This run uses the IHP SG13G2 PDK with a modified .lib file. The gates' delay, capacitance and power values were changed, so the results differ from those of the original IHP SG13G2. The other PDK files (.lef, .gds, wire RC) are unchanged.

==> src/rtl/reg_dump_uart_tx.sv <==
// Streams a snapshot of the 176-bit register display bus as UART 8N1 bytes.
// Optional REG_DUMP_HEADER_EN adds a 0xA5 header and an XOR checksum byte.
module reg_dump_uart_tx #(
  parameter int CLKS_PER_BIT = 434,
  parameter int NUM_REGS     = 11
) (
  input  logic                  CLK,
  input  logic                  RST,
  input  logic                  start,
  input  logic [16*NUM_REGS-1:0] regs_in,
  output logic                  tx,
  output logic                  busy,
  output logic                  done
);

  localparam int W  = 16 * NUM_REGS;
  localparam int NB = 2 * NUM_REGS;
`ifdef REG_DUMP_HEADER_EN
  localparam logic [4:0] LAST = 5'(NB + 1);
`else
  localparam logic [4:0] LAST = 5'(NB - 1);
`endif
  localparam logic [15:0] BIT_END = 16'(CLKS_PER_BIT - 1);

  typedef enum logic [1:0] {
    IDLE,
    START,
    DATA,
    STOP
  } state_t;

  state_t         state, state_n;
  logic [15:0]    cnt, cnt_n;
  logic [2:0]     idx, idx_n;
  logic [4:0]     nbyte, nbyte_n;
  logic [W-1:0]   snap, snap_n;
  logic           tx_n, busy_n, done_n;
  logic [7:0]     data [NB];
  logic [7:0]     cur;
  logic           bit_end;

  always_comb begin
    for (int i = 0; i < NB; i++)
      data[i] = snap[W-1-8*i -: 8];
  end

`ifdef REG_DUMP_HEADER_EN
  logic [7:0] csum;

  always_comb begin
    csum = '0;
    for (int i = 0; i < NB; i++)
      csum = csum ^ data[i];
  end

  always_comb begin
    if (nbyte == 5'd0)
      cur = 8'hA5;
    else if (nbyte == LAST)
      cur = csum;
    else
      cur = data[nbyte - 5'd1];
  end
`else
  always_comb cur = data[nbyte];
`endif

  assign bit_end = (cnt == BIT_END);

  always_comb begin
    state_n = state;
    cnt_n   = bit_end ? '0 : cnt + 16'd1;
    idx_n   = idx;
    nbyte_n = nbyte;
    snap_n  = snap;
    tx_n    = tx;
    busy_n  = busy;
    done_n  = 1'b0;
    unique case (state)
      IDLE: begin
        cnt_n = '0;
        tx_n  = 1'b1;
        if (start) begin
          snap_n  = regs_in;
          busy_n  = 1'b1;
          state_n = START;
          tx_n    = 1'b0;
          nbyte_n = '0;
          idx_n   = '0;
        end
      end
      START: begin
        if (bit_end) begin
          state_n = DATA;
          idx_n   = '0;
          tx_n    = cur[0];
        end
      end
      DATA: begin
        if (bit_end) begin
          if (idx == 3'd7) begin
            state_n = STOP;
            tx_n    = 1'b1;
          end else begin
            idx_n = idx + 3'd1;
            tx_n  = cur[3'(idx + 3'd1)];
          end
        end
      end
      STOP: begin
        if (bit_end) begin
          if (nbyte == LAST) begin
            state_n = IDLE;
            busy_n  = 1'b0;
            done_n  = 1'b1;
            tx_n    = 1'b1;
          end else begin
            state_n = START;
            tx_n    = 1'b0;
            nbyte_n = nbyte + 5'd1;
          end
        end
      end
    endcase
  end

  always_ff @(posedge CLK or negedge RST) begin
    if (!RST) begin
      state <= IDLE;
      cnt   <= '0;
      idx   <= '0;
      nbyte <= '0;
      snap  <= '0;
      tx    <= 1'b1;
      busy  <= 1'b0;
      done  <= 1'b0;
    end else begin
      state <= state_n;
      cnt   <= cnt_n;
      idx   <= idx_n;
      nbyte <= nbyte_n;
      snap  <= snap_n;
      tx    <= tx_n;
      busy  <= busy_n;
      done  <= done_n;
    end
  end

endmodule

==> config.mk <==
export PLATFORM = ihp-sg13g2
export DESIGN_NAME = reg_dump_uart_tx
export DESIGN_NICKNAME = d
export VERILOG_FILES = /design/src/rtl/reg_dump_uart_tx.sv
export SDC_FILE = /design/constraint.sdc
export NUM_CORES = 1
export LEC_CHECK = 0
export BUFFER_PORTS_ARGS = -buffer_cell sg13g2_buf_2
export CORE_AREA = 18 18 194 197
export CTS_BUF_LIST = sg13g2_buf_4 sg13g2_buf_8
export CTS_CLUSTER_SIZE = 5
export DETAILED_ROUTE_END_ITERATION = 6
export DIE_AREA = 0 0 212 215
export GPL_ROUTABILITY_DRIVEN = 0
export LIB_FILES = /design/modified/sg13g2_stdcell_typ_1p20V_25C.lib
export MAX_ROUTING_LAYER = Metal4
export PLACE_DENSITY = 0.85
export SYNTH_ARGS = -nofsm -noshare
export SYNTH_HDL_FRONTEND = slang
export SYNTH_SLANG_ARGS = --single-unit
==> constraint.sdc <==
create_clock -name CLK -period 3.3 [get_ports CLK]
set_input_delay 0.825 -clock CLK [delete_from_list [all_inputs] [get_ports CLK]]
set_output_delay 0.825 -clock CLK [all_outputs]
set_load 0.01 [all_outputs]
==> ihp-sg13g2_excerpts/config.mk <==
# Some lines of ihp-sg13g2/config.mk
# The design's config.mk overrides what is set with ?=.
export DONT_USE_CELLS += \
sg13g2_lgcp_1 \
sg13g2_sighold \
sg13g2_slgcp_1 \
sg13g2_dfrbp_2
export IO_PLACER_V ?= Metal2
export IO_PLACER_H ?= Metal3
export CORE_MARGIN ?= 17.5
export PLACE_DENSITY ?= 0.65
export MIN_ROUTING_LAYER    ?= Metal2
export MAX_ROUTING_LAYER    ?= Metal5
==> ihp-sg13g2_excerpts/tech.lef <==
# Some lines of ihp-sg13g2/lef/sg13g2_tech.lef
LAYER Metal2
  TYPE ROUTING ;
  DIRECTION VERTICAL ;
  PITCH 0.48 ;
  WIDTH 0.20 ;
END Metal2
LAYER Metal3
  TYPE ROUTING ;
  DIRECTION HORIZONTAL ;
  PITCH 0.42 ;
  WIDTH 0.20 ;
END Metal3
LAYER Metal4
  TYPE ROUTING ;
  DIRECTION VERTICAL ;
  PITCH 0.48 ;
  WIDTH 0.20 ;
END Metal4
LAYER Metal5
  TYPE ROUTING ;
  DIRECTION HORIZONTAL ;
  PITCH 0.42 ;
  WIDTH 0.20 ;
END Metal5
# Some lines of ihp-sg13g2/lef/sg13g2_stdcell.lef
SITE CoreSite
  CLASS CORE ;
  SIZE 0.48 BY 3.78 ;
END CoreSite
==> ihp-sg13g2_excerpts/setRC.tcl <==
# Some lines of ihp-sg13g2/setRC.tcl
# Resistance in kohm and capacitance in pF, per um of wire. Final timing uses extracted values instead.
set_layer_rc -layer Metal2 -resistance 2.53519E-03 -capacitance 1.69121E-04
set_layer_rc -layer Metal3 -resistance 1.54329E-03 -capacitance 1.82832E-04
set_layer_rc -layer Metal4 -resistance 6.31424E-04 -capacitance 1.66454E-04
set_layer_rc -layer Metal5 -resistance 6.84051E-04 -capacitance 8.57431E-05
set_wire_rc -signal -resistance 2.07259E-03 -capacitance 1.73072E-04
set_wire_rc -clock -resistance 2.48603E-03 -capacitance 1.44812E-04
==> ihp-sg13g2_excerpts/modified/cells.lib <==
/* Modified .lib (not the original IHP SG13G2 values) */
/* Excerpt of the modified library that the flow read. Cells: for some kinds of gate, the type with
   the most total area after synthesis (run 1). It also covers part of the worst setup path after
   synthesis (run 1). Delay tables are given for some arcs of that path, cut to the rows and columns
   near its slews and loads. Of an arc's conditions, only those that set its delay on the path are
   kept. The other tables are samples, cut to their first index points. Other cells, attributes and
   tables are omitted. */
/* /design/modified/sg13g2_stdcell_typ_1p20V_25C.lib (modified) */
library (sg13g2_stdcell_typ_1p20V_25C) {
  delay_model : table_lookup;
  capacitive_load_unit (1,pf);
  leakage_power_unit : "1pW";
  time_unit : "1ns";
  voltage_unit : "1V";
  nom_voltage : 1.2;
  power_lut_template (POWER_7x7ds1) {
    variable_1 : input_transition_time;
    variable_2 : total_output_net_capacitance;
  }
  lu_table_template (TIMING_DELAY_7x7ds1) {
    variable_1 : input_net_transition;
    variable_2 : total_output_net_capacitance;
  }
  power_lut_template (passive_POWER_7x1ds1) {
    variable_1 : input_transition_time;
  }
  cell (sg13g2_a21oi_1) {
    area : 9.072;
    cell_leakage_power : 125.925;
    pin (Y) {
      direction : "output";
      function : "!((A1*A2)+B1)";
      max_capacitance : 0.3;
      timing () {
        related_pin : "A1";
        timing_sense : negative_unate;
        timing_type : combinational;
        cell_rise (TIMING_DELAY_7x7ds1) {
          index_1 ("0.0186, 0.0966");
          index_2 ("0.001, 0.0234, 0.039");
          values ( \
            "0.0478484, 0.182277, 0.274111", \
            "0.0741008, 0.215385, 0.307651" \
          );
        }
      }
    }
    pin (A1) {
      direction : "input";
      capacitance : 0.00331531;
      rise_capacitance : 0.00328451;
      fall_capacitance : 0.00334611;
    }
    pin (A2) {
      direction : "input";
      capacitance : 0.00335444;
      rise_capacitance : 0.0034054;
      fall_capacitance : 0.00330348;
    }
    pin (B1) {
      direction : "input";
      capacitance : 0.00316612;
      rise_capacitance : 0.00324368;
      fall_capacitance : 0.00308857;
    }
  }
  cell (sg13g2_and2_1) {
    area : 9.072;
    cell_leakage_power : 163.756;
    pin (X) {
      direction : "output";
      function : "(A*B)";
      max_capacitance : 0.3;
    }
    pin (A) {
      direction : "input";
      capacitance : 0.00315277;
      rise_capacitance : 0.00315502;
      fall_capacitance : 0.00315052;
    }
    pin (B) {
      direction : "input";
      capacitance : 0.00314479;
      rise_capacitance : 0.00321098;
      fall_capacitance : 0.0030786;
    }
  }
  cell (sg13g2_and2_2) {
    area : 10.8864;
    pin (X) {
      direction : "output";
      function : "(A*B)";
      max_capacitance : 0.6;
      timing () {
        related_pin : "B";
        timing_sense : positive_unate;
        timing_type : combinational;
        cell_rise (TIMING_DELAY_7x7ds1) {
          index_1 ("0.0966, 0.174");
          index_2 ("0.001, 0.0468, 0.078");
          values ( \
            "0.17398, 0.287866, 0.351784", \
            "0.209682, 0.326112, 0.390104" \
          );
        }
      }
    }
    pin (A) {
      direction : "input";
      capacitance : 0.00314791;
      rise_capacitance : 0.00315287;
      fall_capacitance : 0.00314294;
    }
    pin (B) {
      direction : "input";
      capacitance : 0.00316599;
      rise_capacitance : 0.00323815;
      fall_capacitance : 0.00309384;
    }
  }
  cell (sg13g2_buf_1) {
    area : 7.2576;
    cell_leakage_power : 124.658;
    pin (X) {
      direction : "output";
      function : "A";
      max_capacitance : 0.3;
      internal_power () {
        related_pin : "A";
        rise_power (POWER_7x7ds1) {
          index_1 ("0.0186, 0.0966, 0.174");
          index_2 ("0.001, 0.0234, 0.039");
          values ( \
            "0.00988595, 0.0105952, 0.010577", \
            "0.00941648, 0.00999786, 0.0101307", \
            "0.0094822, 0.0099087, 0.00992361" \
          );
        }
      }
    }
    pin (A) {
      direction : "input";
      capacitance : 0.00221812;
      rise_capacitance : 0.00224688;
      fall_capacitance : 0.00218937;
    }
  }
  cell (sg13g2_buf_8) {
    area : 23.5872;
    pin (X) {
      direction : "output";
      function : "A";
      max_capacitance : 2.4;
      timing () {
        related_pin : "A";
        timing_sense : positive_unate;
        timing_type : combinational;
        cell_rise (TIMING_DELAY_7x7ds1) {
          index_1 ("0.0186, 0.0966");
          index_2 ("0.001, 0.1872");
          values ( \
            "0.0676032, 0.15574", \
            "0.113351, 0.202911" \
          );
        }
      }
    }
    pin (A) {
      direction : "input";
      capacitance : 0.00839446;
      rise_capacitance : 0.00853467;
      fall_capacitance : 0.00825427;
    }
  }
  cell (sg13g2_dfrbpq_1) {
    area : 48.9888;
    cell_leakage_power : 454.359;
    pin (Q) {
      direction : "output";
      function : "IQ";
      max_capacitance : 0.3;
      timing () {
        related_pin : "CLK";
        timing_sense : non_unate;
        timing_type : rising_edge;
        cell_rise (TIMING_DELAY_7x7ds1) {
          index_1 ("0.0186, 0.0966");
          index_2 ("0.001, 0.0234, 0.039");
          values ( \
            "0.207895, 0.294669, 0.35228", \
            "0.257864, 0.345404, 0.403168" \
          );
        }
      }
    }
    pin (CLK) {
      direction : "input";
      capacitance : 0.00285277;
      rise_capacitance : 0.00305843;
      fall_capacitance : 0.00261283;
      internal_power () {
        rise_power (passive_POWER_7x1ds1) {
          index_1 ("0.0186, 0.0966, 0.174");
          values ( \
            "0.010384, 0.0100209, 0.0100457" \
          );
        }
      }
    }
    pin (D) {
      direction : "input";
      capacitance : 0.00146221;
      rise_capacitance : 0.00145182;
      fall_capacitance : 0.00147261;
    }
    pin (RESET_B) {
      direction : "input";
      capacitance : 0.00523926;
      rise_capacitance : 0.00524949;
      fall_capacitance : 0.00523073;
    }
    ff (IQ,IQN) {
      clear : "RESET_B'";
      clocked_on : "CLK";
      next_state : "D";
    }
  }
  cell (sg13g2_inv_1) {
    area : 5.4432;
    cell_leakage_power : 91.9847;
    pin (Y) {
      direction : "output";
      function : "!(A)";
      max_capacitance : 0.3;
      timing () {
        related_pin : "A";
        timing_sense : negative_unate;
        timing_type : combinational;
        cell_rise (TIMING_DELAY_7x7ds1) {
          index_1 ("0.0186, 0.0966, 0.174");
          index_2 ("0.001, 0.0234");
          values ( \
            "0.0296132, 0.122252", \
            "0.0573601, 0.183426", \
            "0.0712214, 0.231883" \
          );
        }
      }
    }
    pin (A) {
      direction : "input";
      capacitance : 0.00309685;
      rise_capacitance : 0.00315274;
      fall_capacitance : 0.00304097;
    }
  }
  cell (sg13g2_mux2_1) {
    area : 18.144;
    cell_leakage_power : 352.265;
    pin (X) {
      direction : "output";
      function : "(!S*A0)+(S*A1)";
      max_capacitance : 0.3;
      timing () {
        related_pin : "A0";
        timing_sense : positive_unate;
        timing_type : combinational;
        cell_rise (TIMING_DELAY_7x7ds1) {
          index_1 ("0.0186, 0.0966");
          index_2 ("0.001, 0.0234, 0.039");
          values ( \
            "0.0956479, 0.181146, 0.234887", \
            "0.138643, 0.224544, 0.278402" \
          );
        }
      }
      internal_power () {
        related_pin : "S";
        rise_power (POWER_7x7ds1) {
          index_1 ("0.0186, 0.0966");
          index_2 ("0.001, 0.0234, 0.039");
          values ( \
            "0.00853216, 0.00888993, 0.00891578", \
            "0.0084463, 0.00878593, 0.00884082" \
          );
        }
      }
    }
    pin (A0) {
      direction : "input";
      capacitance : 0.00397619;
      rise_capacitance : 0.0040369;
      fall_capacitance : 0.00391545;
    }
    pin (A1) {
      direction : "input";
      capacitance : 0.00412499;
      rise_capacitance : 0.00418547;
      fall_capacitance : 0.00406452;
    }
    pin (S) {
      direction : "input";
      capacitance : 0.00722194;
      rise_capacitance : 0.00728812;
      fall_capacitance : 0.00715576;
    }
  }
  cell (sg13g2_nand2_1) {
    area : 7.2576;
    cell_leakage_power : 122.681;
    pin (Y) {
      direction : "output";
      function : "!(A*B)";
      max_capacitance : 0.3;
    }
    pin (A) {
      direction : "input";
      capacitance : 0.00323224;
      rise_capacitance : 0.00327896;
      fall_capacitance : 0.00318553;
    }
    pin (B) {
      direction : "input";
      capacitance : 0.00333549;
      rise_capacitance : 0.00346755;
      fall_capacitance : 0.00320342;
    }
  }
  cell (sg13g2_nand4_1) {
    area : 10.8864;
    pin (Y) {
      direction : "output";
      function : "!(A*B*C*D)";
      max_capacitance : 0.3;
      timing () {
        related_pin : "B";
        timing_sense : negative_unate;
        timing_type : combinational;
        cell_fall (TIMING_DELAY_7x7ds1) {
          index_1 ("0.0186, 0.0966");
          index_2 ("0.001, 0.0234, 0.039");
          values ( \
            "0.101137, 0.353861, 0.527575", \
            "0.137888, 0.399339, 0.573906" \
          );
        }
      }
    }
    pin (A) {
      direction : "input";
      capacitance : 0.00321555;
      rise_capacitance : 0.00325077;
      fall_capacitance : 0.00318033;
    }
    pin (B) {
      direction : "input";
      capacitance : 0.00337158;
      rise_capacitance : 0.00347982;
      fall_capacitance : 0.00326333;
    }
    pin (C) {
      direction : "input";
      capacitance : 0.00339256;
      rise_capacitance : 0.00351503;
      fall_capacitance : 0.00327009;
    }
    pin (D) {
      direction : "input";
      capacitance : 0.00335926;
      rise_capacitance : 0.00349582;
      fall_capacitance : 0.00322271;
    }
  }
  cell (sg13g2_nor2_1) {
    area : 7.2576;
    cell_leakage_power : 73.8019;
    pin (Y) {
      direction : "output";
      function : "!(A+B)";
      max_capacitance : 0.3;
      timing () {
        related_pin : "B";
        timing_sense : negative_unate;
        timing_type : combinational;
        cell_rise (TIMING_DELAY_7x7ds1) {
          index_1 ("0.0966, 0.174, 0.3294");
          index_2 ("0.001, 0.0234");
          values ( \
            "0.0898102, 0.31291", \
            "0.108838, 0.364131", \
            "0.134806, 0.454094" \
          );
        }
      }
    }
    pin (A) {
      direction : "input";
      capacitance : 0.00389207;
      rise_capacitance : 0.00385559;
      fall_capacitance : 0.00392855;
    }
    pin (B) {
      direction : "input";
      capacitance : 0.0037364;
      rise_capacitance : 0.00383075;
      fall_capacitance : 0.00364204;
    }
  }
  cell (sg13g2_o21ai_1) {
    area : 9.072;
    cell_leakage_power : 174.763;
    pin (Y) {
      direction : "output";
      function : "!((A1+A2)*B1)";
      max_capacitance : 0.3;
      timing () {
        related_pin : "A1";
        timing_sense : negative_unate;
        timing_type : combinational;
        cell_rise (TIMING_DELAY_7x7ds1) {
          index_1 ("0.0186, 0.0966, 0.174");
          index_2 ("0.001, 0.0234, 0.039");
          values ( \
            "0.0701836, 0.234808, 0.347533", \
            "0.100116, 0.268834, 0.381856", \
            "0.119578, 0.297953, 0.411389" \
          );
        }
      }
    }
    pin (A1) {
      direction : "input";
      capacitance : 0.00370871;
      rise_capacitance : 0.0038106;
      fall_capacitance : 0.00360681;
    }
    pin (A2) {
      direction : "input";
      capacitance : 0.00367466;
      rise_capacitance : 0.00388029;
      fall_capacitance : 0.00346903;
    }
    pin (B1) {
      direction : "input";
      capacitance : 0.00353059;
      rise_capacitance : 0.00362958;
      fall_capacitance : 0.0034316;
    }
  }
  cell (sg13g2_or2_1) {
    area : 9.072;
    cell_leakage_power : 101.108;
    pin (X) {
      direction : "output";
      function : "(A+B)";
      max_capacitance : 0.3;
      timing () {
        related_pin : "A";
        timing_sense : positive_unate;
        timing_type : combinational;
        cell_rise (TIMING_DELAY_7x7ds1) {
          index_1 ("0.0186, 0.0966");
          index_2 ("0.001, 0.0234");
          values ( \
            "0.0896231, 0.194522", \
            "0.148713, 0.254445" \
          );
        }
      }
    }
    pin (A) {
      direction : "input";
      capacitance : 0.00288844;
      rise_capacitance : 0.00287738;
      fall_capacitance : 0.00289948;
    }
    pin (B) {
      direction : "input";
      capacitance : 0.00268763;
      rise_capacitance : 0.00274828;
      fall_capacitance : 0.00262697;
    }
  }
  cell (sg13g2_xnor2_1) {
    area : 14.5152;
    cell_leakage_power : 185.029;
    pin (Y) {
      direction : "output";
      function : "!(A^B)";
      max_capacitance : 0.3;
    }
    pin (A) {
      direction : "input";
      capacitance : 0.00747698;
      rise_capacitance : 0.00752112;
      fall_capacitance : 0.00743284;
    }
    pin (B) {
      direction : "input";
      capacitance : 0.00676745;
      rise_capacitance : 0.00679578;
      fall_capacitance : 0.00673912;
    }
  }
  cell (sg13g2_xor2_1) {
    area : 14.5152;
    pin (X) {
      direction : "output";
      function : "(A^B)";
      max_capacitance : 0.3;
      timing () {
        related_pin : "B";
        timing_sense : positive_unate;
        timing_type : combinational;
        when : "!A";
        cell_fall (TIMING_DELAY_7x7ds1) {
          index_1 ("0.174, 0.3294");
          index_2 ("0.001, 0.0234, 0.039");
          values ( \
            "0.192144, 0.284196, 0.335916", \
            "0.235536, 0.332081, 0.3839" \
          );
        }
      }
    }
    pin (A) {
      direction : "input";
      capacitance : 0.00764121;
      rise_capacitance : 0.00773215;
      fall_capacitance : 0.00755025;
    }
    pin (B) {
      direction : "input";
      capacitance : 0.00683036;
      rise_capacitance : 0.0069383;
      fall_capacitance : 0.00672242;
    }
  }
}
# results with the modified .lib
The excerpt's cells in the synthesized netlist (run 1) --
Cells by type:
- dfrbpq_1 | count 205, area of all instances 10042.7 sq um
- mux2_1 | count 191, area of all instances 3465.5 sq um
- buf_1 | count 38, area of all instances 275.8 sq um
- nor2_1 | count 34, area of all instances 246.8 sq um
- o21ai_1 | count 26, area of all instances 235.9 sq um
- xnor2_1 | count 13, area of all instances 188.7 sq um
- a21oi_1 | count 17, area of all instances 154.2 sq um
- nand2_1 | count 18, area of all instances 130.6 sq um
- xor2_1 | count 6, area of all instances 87.1 sq um
- inv_1 | count 14, area of all instances 76.2 sq um
- and2_1 | count 8, area of all instances 72.6 sq um
- nand4_1 | count 6, area of all instances 65.3 sq um
- buf_8 | count 2, area of all instances 47.2 sq um
- or2_1 | count 3, area of all instances 27.2 sq um
- and2_2 | count 1, area of all instances 10.9 sq um
- types not in the excerpt (17) | count 116, area of all instances 2231.4 sq um
- total | count 698, area of all instances 17358.0 sq um

Cell delays on the worst setup path before layout (run 1) --
OpenSTA, ideal clock, no wires.
Start of the path: kind register to register, clock arrival at the launching flip-flop 0.0000 ns
Arcs:
- dfrbpq_1 | pins CLK -> Q, edges rise -> rise, slew at the input 0.0000 ns, output load 0.0085 pF, cell delay 0.2251 ns
- buf_8 | pins A -> X, edges rise -> rise, slew at the input 0.0613 ns, output load 0.0210 pF, cell delay 0.1022 ns
- nand4_1 | pins B -> Y, edges rise -> fall, slew at the input 0.0314 ns, output load 0.0217 pF, cell delay 0.3418 ns
- nor3_2 | pins B -> Y, edges fall -> rise, slew at the input 0.3800 ns, output load 0.0202 pF, cell delay 0.3628 ns
- and4_1 | pins C -> X, edges rise -> rise, slew at the input 0.3052 ns, output load 0.0100 pF, cell delay 0.3617 ns
- and2_2 | pins B -> X, edges rise -> rise, slew at the input 0.1008 ns, output load 0.0170 pF, cell delay 0.2156 ns
- nand4_1 | pins D -> Y, edges rise -> fall, slew at the input 0.0784 ns, output load 0.0067 pF, cell delay 0.2114 ns
- xor2_1 | pins B -> X, edges fall -> fall, slew at the input 0.1757 ns, output load 0.0036 pF, cell delay 0.2035 ns
- nor2_1 | pins B -> Y, edges fall -> rise, slew at the input 0.1000 ns, output load 0.0014 pF, cell delay 0.0952 ns
End of the path: data arrival time 2.1192 ns, data required time 3.1229 ns, setup slack 1.0037 ns

# results with the modified .lib
==> run metrics, run 1 <==
worst reg2reg startpoint cnt[0]; placed wire-length estimate after detailed placement between 20 and 30 mm; library cells used by synthesis 32; Metal4 wire len about 970 µm; Crit path arrival time 2.72 ns; most prevalent standard cell on the critical path nand4_1; number of hold-slack violations in the final timing report 0; antenna violations before repair 0; highest routing layer actually used Metal4; area enclosed by the die boundary 0.0456 mm²; sequential fraction of the synthesis area between 50 and 60%; maximum clock frequency slightly below 400 MHz; Worst VDD drop roughly 3400 µV; total inserted antenna cells 0; clock-pin slew on the worst setup and hold paths approximately 0.030 ns; Worst setup startpoint cnt[0]; Worst Clk Skew approximately 0.0093 ns; detailed-routed wire length on Metal3 between 10 and 15 mm; Worst setup SP type flop; clock root cell buf_8; Critical Path Sink Type flop; total overflow reported by the global router 0; routed vias 6,376; post-placement setup slack between 0.7 and 0.8 ns; x dimension of the die about 210 µm; deepest clock path buffer count 3; library cell contributing the largest single delay on the critical path nand4_1; run status complete, no violations; classification of the worst-slack hold path flop to flop; commonest cells after routing, fill and taps aside dfrbpq_1, buf_2, mux2_1; Pins Over Slew Limit 0; Metal2 WL between 15 and 20 mm; clock insertion delay at the later pin of the skew report 0.35 ns; Critical Path End cnt[15]; category of cells accounting for the largest share of critical-path delay simple AND/OR/NAND/NOR gates; wire length per cell after detailed routing between 30 and 40 µm; part of the cycle the worst path needs about 77%; max-fanout violation count 0; number of warning messages in the yosys log 1; worst-case setup margin in the final layout 0.748 ns; CP Depth 7; required time at the endpoint of the critical path roughly 3.5 ns; detailed-routing iteration count for the pre-antenna-repair pass 4; buffering stage count on the worst path with inverters included 0; clock buffers created by TritonCTS 50; setup repair after global routing missed its margin false; number of DRC violations after detailed-routing iteration 0 381; Layout area overhead 19.2%; DR vias/cell 6.47; Final Net Count 1,159; vertical die dimension 215 µm; final setup fails 0; via count of the first global-routing pass ~7,000; Lkg Pwr 785 nW; most common cell after layout, fill and taps aside dfrbpq_1; number of port buffers 181; placeable core area approximately 0.031 mm²; Register-to-Register Path Depth 7; clock tree from TritonCTS done; total power per unit cell area 299 mW/mm²; maximum capacitance violations 0; I/O pin count between 150 and 200; Starting Density 55.6%; post-detailed-routing wire length between 30 and 40 mm; average instance area after synthesis ~25 µm²; tap cell instance count 0; RR Endpoint cnt[15]; sequence of cells on the critical path nand4_1 > nor3_2 > and4_1 > and2_2 > nand4_1 > xor2_1 > nor2_1; largest net degree at the start of global routing 9; Largest stage delay, worst path between 0.4 and 0.5 ns; actual transition at the worst max-transition pin about 0.57 ns; maximum level of the CTS H-tree 3; gate count of the mapped netlist 698; total of hold buffers inserted after clock tree synthesis 0; number of synthesized register bits roughly 200; remaining antenna violation count after routing 0; relative max-transition margin between 70% and 80%; Post CTS Setup Buffer Count 0; sum of negative setup slack 0 ns; count of unresolved DRC violations after routing 0; standard-cell row count 47; global-route wire length before repair around 50 mm; peak fanout along the critical path 6; minimum clock period approximately 2.6 ns; kind of critical path flop to flop; number of sinks on the clock net between 200 and 250; Post-Syn Nets 877; number of gates given a new drive strength after cts 0; netlist area before placement roughly 0.017 mm²; Total GRT Usage 13.6%; R2R setup slack between 0.7 and 0.8 ns; fraction of final layout cells with drive strength greater than 1 26.4%
==> where the power goes <==
group	total, mW	switching, mW	internal, mW
Clock	2.88	0.703	2.18
Sequential	3.14	0	3.14
Combinational	0.170	0.0660	0.104
Total	6.20	0.769	5.43
==> cells by family (layout without fill, tap and decap cells) <==
kind of cell | count (synthesis) | in the layout | share of synthesized area, %
AOI/OAI and AO/OA | 59 | 59 | 3.38
xor gates and xnor gates | 19 | 19 | 1.59
buffers and inverters | 62 | 349 | 2.75
DFF | 205 | 205 | 57.9
muxes | 228 | 228 | 28.1
and+or+nand+nor | 125 | 125 | 6.33
==> worst reg2reg max path, stage delays in order, from the launching register on <==
cell and delay [ns]:
dfrbpq_1 0.33, nand4_1 0.44, nor3_2 0.42, and4_1 0.38
and2_2 0.23, nand4_1 0.25, xor2_1 0.22, nor2_1 0.10
==> through the flow <==
stage          hold WS, ns  utilization [%]  instance area (µm²)  total power [mW]  instances
3_5_place_dp         0.418             62.0                19300              3.35        928
4_1_cts              0.429             66.3                20700              6.20        985
3_3_place_gp         0.415             62.0                19300              3.35        928
6_report             0.426             66.3                20700              6.20        985
2_1_floorplan        0.399                -                17400              3.18        698
5_1_grt              0.442             66.3                20700              6.32        985
==> state kept, by name, indices dropped and copies added (netlist names) <==
name   flops
tx         1
done       1
idx        3
cnt       16
nbyte      5
state      2
data     176
busy       1
==> worst min path at each step <==
stage	from	end	slack, ns	cells after the start
2_1_floorplan	data[130]	data[130]	0.40	1
3_3_place_gp	data[5]	data[5]	0.41	1
3_5_place_dp	data[50]	data[50]	0.42	1
4_1_cts	data[50]	data[50]	0.43	1
5_1_grt	data[95]	data[95]	0.44	1
6_report	data[82]	data[82]	0.43	1
==> layer usage <==
metal	global-route usage [%]	up-vias
Metal5	-	-
Metal4	0.425	0
Metal3	14.8	122
Metal2	25.0	2934
Metal1	-	3320
==> Yosys cell counts <==
library cell | count | share of area, %
buf_2 | 7 | 0.37
nand2b_1 | 14 | 0.73
buf_4 | 1 | 0.084
o21ai_1 | 26 | 1.4
nand3b_1 | 1 | 0.073
or4_1 | 1 | 0.084
and3_1 | 1 | 0.073
or2_1 | 3 | 0.16
nor3_1 | 6 | 0.31
and4_1 | 3 | 0.25
dfrbpq_1 | 205 | 58
a21o_1 | 1 | 0.073
nor4_1 | 5 | 0.31
buf_1 | 38 | 1.6
nor2b_1 | 10 | 0.52
mux4_1 | 37 | 8.1
xnor2_1 | 13 | 1.1
mux2_1 | 191 | 20
buf_8 | 2 | 0.27
and2_2 | 1 | 0.063
a21oi_1 | 17 | 0.89
a22oi_1 | 9 | 0.56
and2_1 | 8 | 0.42
nor2_1 | 34 | 1.4
nor3_2 | 1 | 0.094
inv_1 | 14 | 0.44
nand2_1 | 18 | 0.75
a221oi_1 | 6 | 0.50
nand4_1 | 6 | 0.38
nand2_2 | 1 | 0.063
xor2_1 | 6 | 0.50
nand3_1 | 12 | 0.63
==> layout make-up <==
cell class / count / area (µm²)
flip-flops and latches: 205 / 10000
fillers: 1370 / 10500
repair buffers: 278 / 2390
inverters: 14 / 76.2
clock buffers: 57 / 1340
multi-input cells: 431 / 6840
No activity file was read; power rests on OpenSTA's default activity.
==> inputs of run 2 (changes only) <==
- CORE_AREA: 18 18 194 197 -> 18 18 202 205
- DIE_AREA: 0 0 212 215 -> 0 0 220 223
- PLACE_DENSITY: 0.85 -> 0.82
- clock period: 3.3 -> 2.2 ns (I/O delays scaled with it)
# results with the modified .lib
==> run 2 against run 1 <==
Via count is 0.72% higher. Register-to-register slack worse by 0.63 ns. Combinational power is 54% higher. Sequential power up 50%. Worst setup slack got worse by 0.63 ns. Global-route usage down 0.58 points. Critical path depth is 1 higher. Design area increased by 2.2%.
==> run metrics, run 2 (synthesized netlist as in run 1, its figures left out) <==
run status complete, no violations; RR Endpoint nbyte[3]; Worst Clk Skew 0.00660 ns (-0.00270 ns); remaining antenna violation count after routing 0 (unchanged); Pins Over Slew Limit 0 (unchanged); maximum capacitance violations 0 (unchanged); tap cell instance count 0 (unchanged); Starting Density 51.1% (-4.5 points); commonest cells after routing, fill and taps aside buf_2, dfrbpq_1, mux2_1; clock-pin slew on the worst setup and hold paths 0.03 ns (about the same); antenna violations before repair 0 (unchanged); clock buffers created by TritonCTS 50 (unchanged); fraction of final layout cells with drive strength greater than 1 28.1% (+1.7 points); sequence of cells on the critical path nor4_2 > and4_1 > nand2_1 > or2_1 > a21oi_1 > nand2_1 > xnor2_1 > and2_1; Final Power 9.30 mW (+50%); routed vias 6,422 (+0.72%); total overflow reported by the global router 0 (unchanged); library cell contributing the largest single delay on the critical path and4_1; category of cells accounting for the largest share of critical-path delay simple AND/OR/NAND/NOR gates; peak fanout along the critical path 4 (-2); Net Switching 1.16 mW (+50%); Lkg Pwr 931 nW (+19%); detailed-routing iteration count for the pre-antenna-repair pass 4 (unchanged); number of sinks on the clock net 205 (unchanged); global-route wire length before repair 51.9 mm (+1.9%); Crit path arrival time 2.27 ns (-0.45 ns); clock insertion delay at the later pin of the skew report 0.35 ns (about the same); I/O pin count 182 (unchanged); number of hold-slack violations in the final timing report 0 (unchanged); internal power contribution 8.15 mW (+50%); Layout area overhead 21.8%; share of total power in the clock network 46.5% (about the same); power share of the sequential group 50.7% (about the same); most common cell after layout, fill and taps aside buf_2; deepest clock path buffer count 3 (unchanged); max-fanout violation count 0 (unchanged); DR vias/cell 6.28 (-2.9%); post-placement setup slack 0.0998 ns (-0.664 ns); min-delay src data[58]; Worst VDD drop 4330 µV (+28%); cell depth of the worst min-delay path 1 (unchanged); Final Net Count 1,196 (+3.2%); clock tree from TritonCTS done; via count of the first global-routing pass 7,148 (+1.5%); final setup fails 0 (unchanged); maximum level of the CTS H-tree 3 (unchanged); classification of the worst-slack hold path flop to flop; required time at the endpoint of the critical path 2.40 ns (-1.06 ns); sum of negative setup slack 0 ns (unchanged); Worst setup SP type flop; worst hold margin 0.429 ns (+0.00242 ns); buffering stage count on the worst path with inverters included 0 (unchanged); post-detailed-routing wire length 34.6 mm (+3.9%); total of hold buffers inserted after clock tree synthesis 0 (unchanged); Worst Hold Path EP data[58]; maximum clock frequency 481 MHz (+23%); part of the cycle the worst path needs 94.4% (+17 points); Register-to-Register Path Depth 8 (+1); R2R setup slack 0.12 ns (-0.63 ns); clock root cell buf_8; number of flip-flops under the largest register name 176 (unchanged); wire length per cell after detailed routing 33.9 µm (+0.17%); final-layout fill cell count 1,535 (+12%); actual transition at the worst max-transition pin 0.385 ns (-0.181 ns); Total GRT Usage 13.0% (-0.58 points); number of port buffers 181 (unchanged); register cell area after layout 0.0100 mm² (unchanged); vertical die dimension 223 µm (+3.7%); standard-cell row count 49 (+4.3%); worst-case setup margin in the final layout 0.123 ns (-0.625 ns); worst reg2reg startpoint cnt[1]; count of unresolved DRC violations after routing 0 (unchanged); total inserted antenna cells 0 (unchanged); Critical Path Sink Type flop; switch share 12.4% (+0.022 points); kind of critical path flop to flop; relative max-transition margin 84.7% (+7.2 points); largest net degree at the start of global routing 9 (unchanged); placed wire-length estimate after detailed placement 27.4 mm (+3.6%); placeable core area 0.0340 mm² (+8.8%); number of DRC violations after detailed-routing iteration 0 327 (-14%); x dimension of the die 220 µm (+3.8%); footprint of the multi-input gates 0.00687 mm² (+0.40%); area enclosed by the die boundary 0.0491 mm² (+7.6%); Gate power share 2.8% (about the same); most prevalent standard cell on the critical path nand2_1; total power per unit cell area 440 mW/mm² (+47%); Largest stage delay, worst path 0.33 ns (-0.11 ns); minimum clock period 2.08 ns (-0.475 ns)
[run 2: area by class of cell]
class | count | area share (%)
sequential | 205 | 47.5
multi-input combinational | 431 | 32.5
timing repair buffer | 315 | 13.3
clock buffer | 57 | 6.36
inverter | 14 | 0.360
[run 2: metrics by stage]
stage          area [µm²]  instances  utilization [%]
4_1_cts             21100       1019             62.1
3_3_place_gp        19700        962             58.1
3_5_place_dp        19700        962             58.1
6_report            21100       1022             62.3
2_1_floorplan       17400        698                -
5_1_grt             21100       1022             62.3
[run 2: worst max-delay path by stage]
| stage | depth (start not counted) | start | to |
|---|---|---|---|
| 5_1_grt | 8 | cnt[1] | nbyte[3] |
| 2_1_floorplan | 8 | cnt[0] | cnt[15] |
| 3_3_place_gp | 9 | nbyte[1] | tx |
| 4_1_cts | 8 | cnt[1] | nbyte[3] |
| 6_report | 8 | cnt[1] | nbyte[3] |
| 3_5_place_dp | 8 | cnt[2] | nbyte[3] |
[run 2: layer usage]
metal / GRT usage [%] / vias up / wire length (µm)
Metal5: - / - / 0
Metal4: 0.219 / 0 / 1310
Metal3: 15.0 / 143 / 15300
Metal2: 23.2 / 2895 / 18000
Metal1: - / 3384 / -
[run 2: power by group through the flow]
stage / logic (mW) / registers, mW / clock network [mW]
after floorplan: 0.00176 / 4.77 / 0
after global placement: 0.260 / 4.77 / 0
after detailed placement: 0.261 / 4.77 / 0
after CTS: 0.262 / 4.72 / 4.33
after global routing: 0.276 / 4.71 / 4.49
final: 0.262 / 4.72 / 4.32
[run 2: what timing repair did]
item                                    CTS  global route
gates resized for setup                   0             8
setup buffers                             0             3
endpoints found under the setup margin    0            11
[run 2: worst register-to-register path: cells and delay by family (launching register included)]
family          cells  stage delay, ns
compound gates      1            0.16
xor+xnor            1            0.18
flops               1            0.30
simple gates        6            1.29
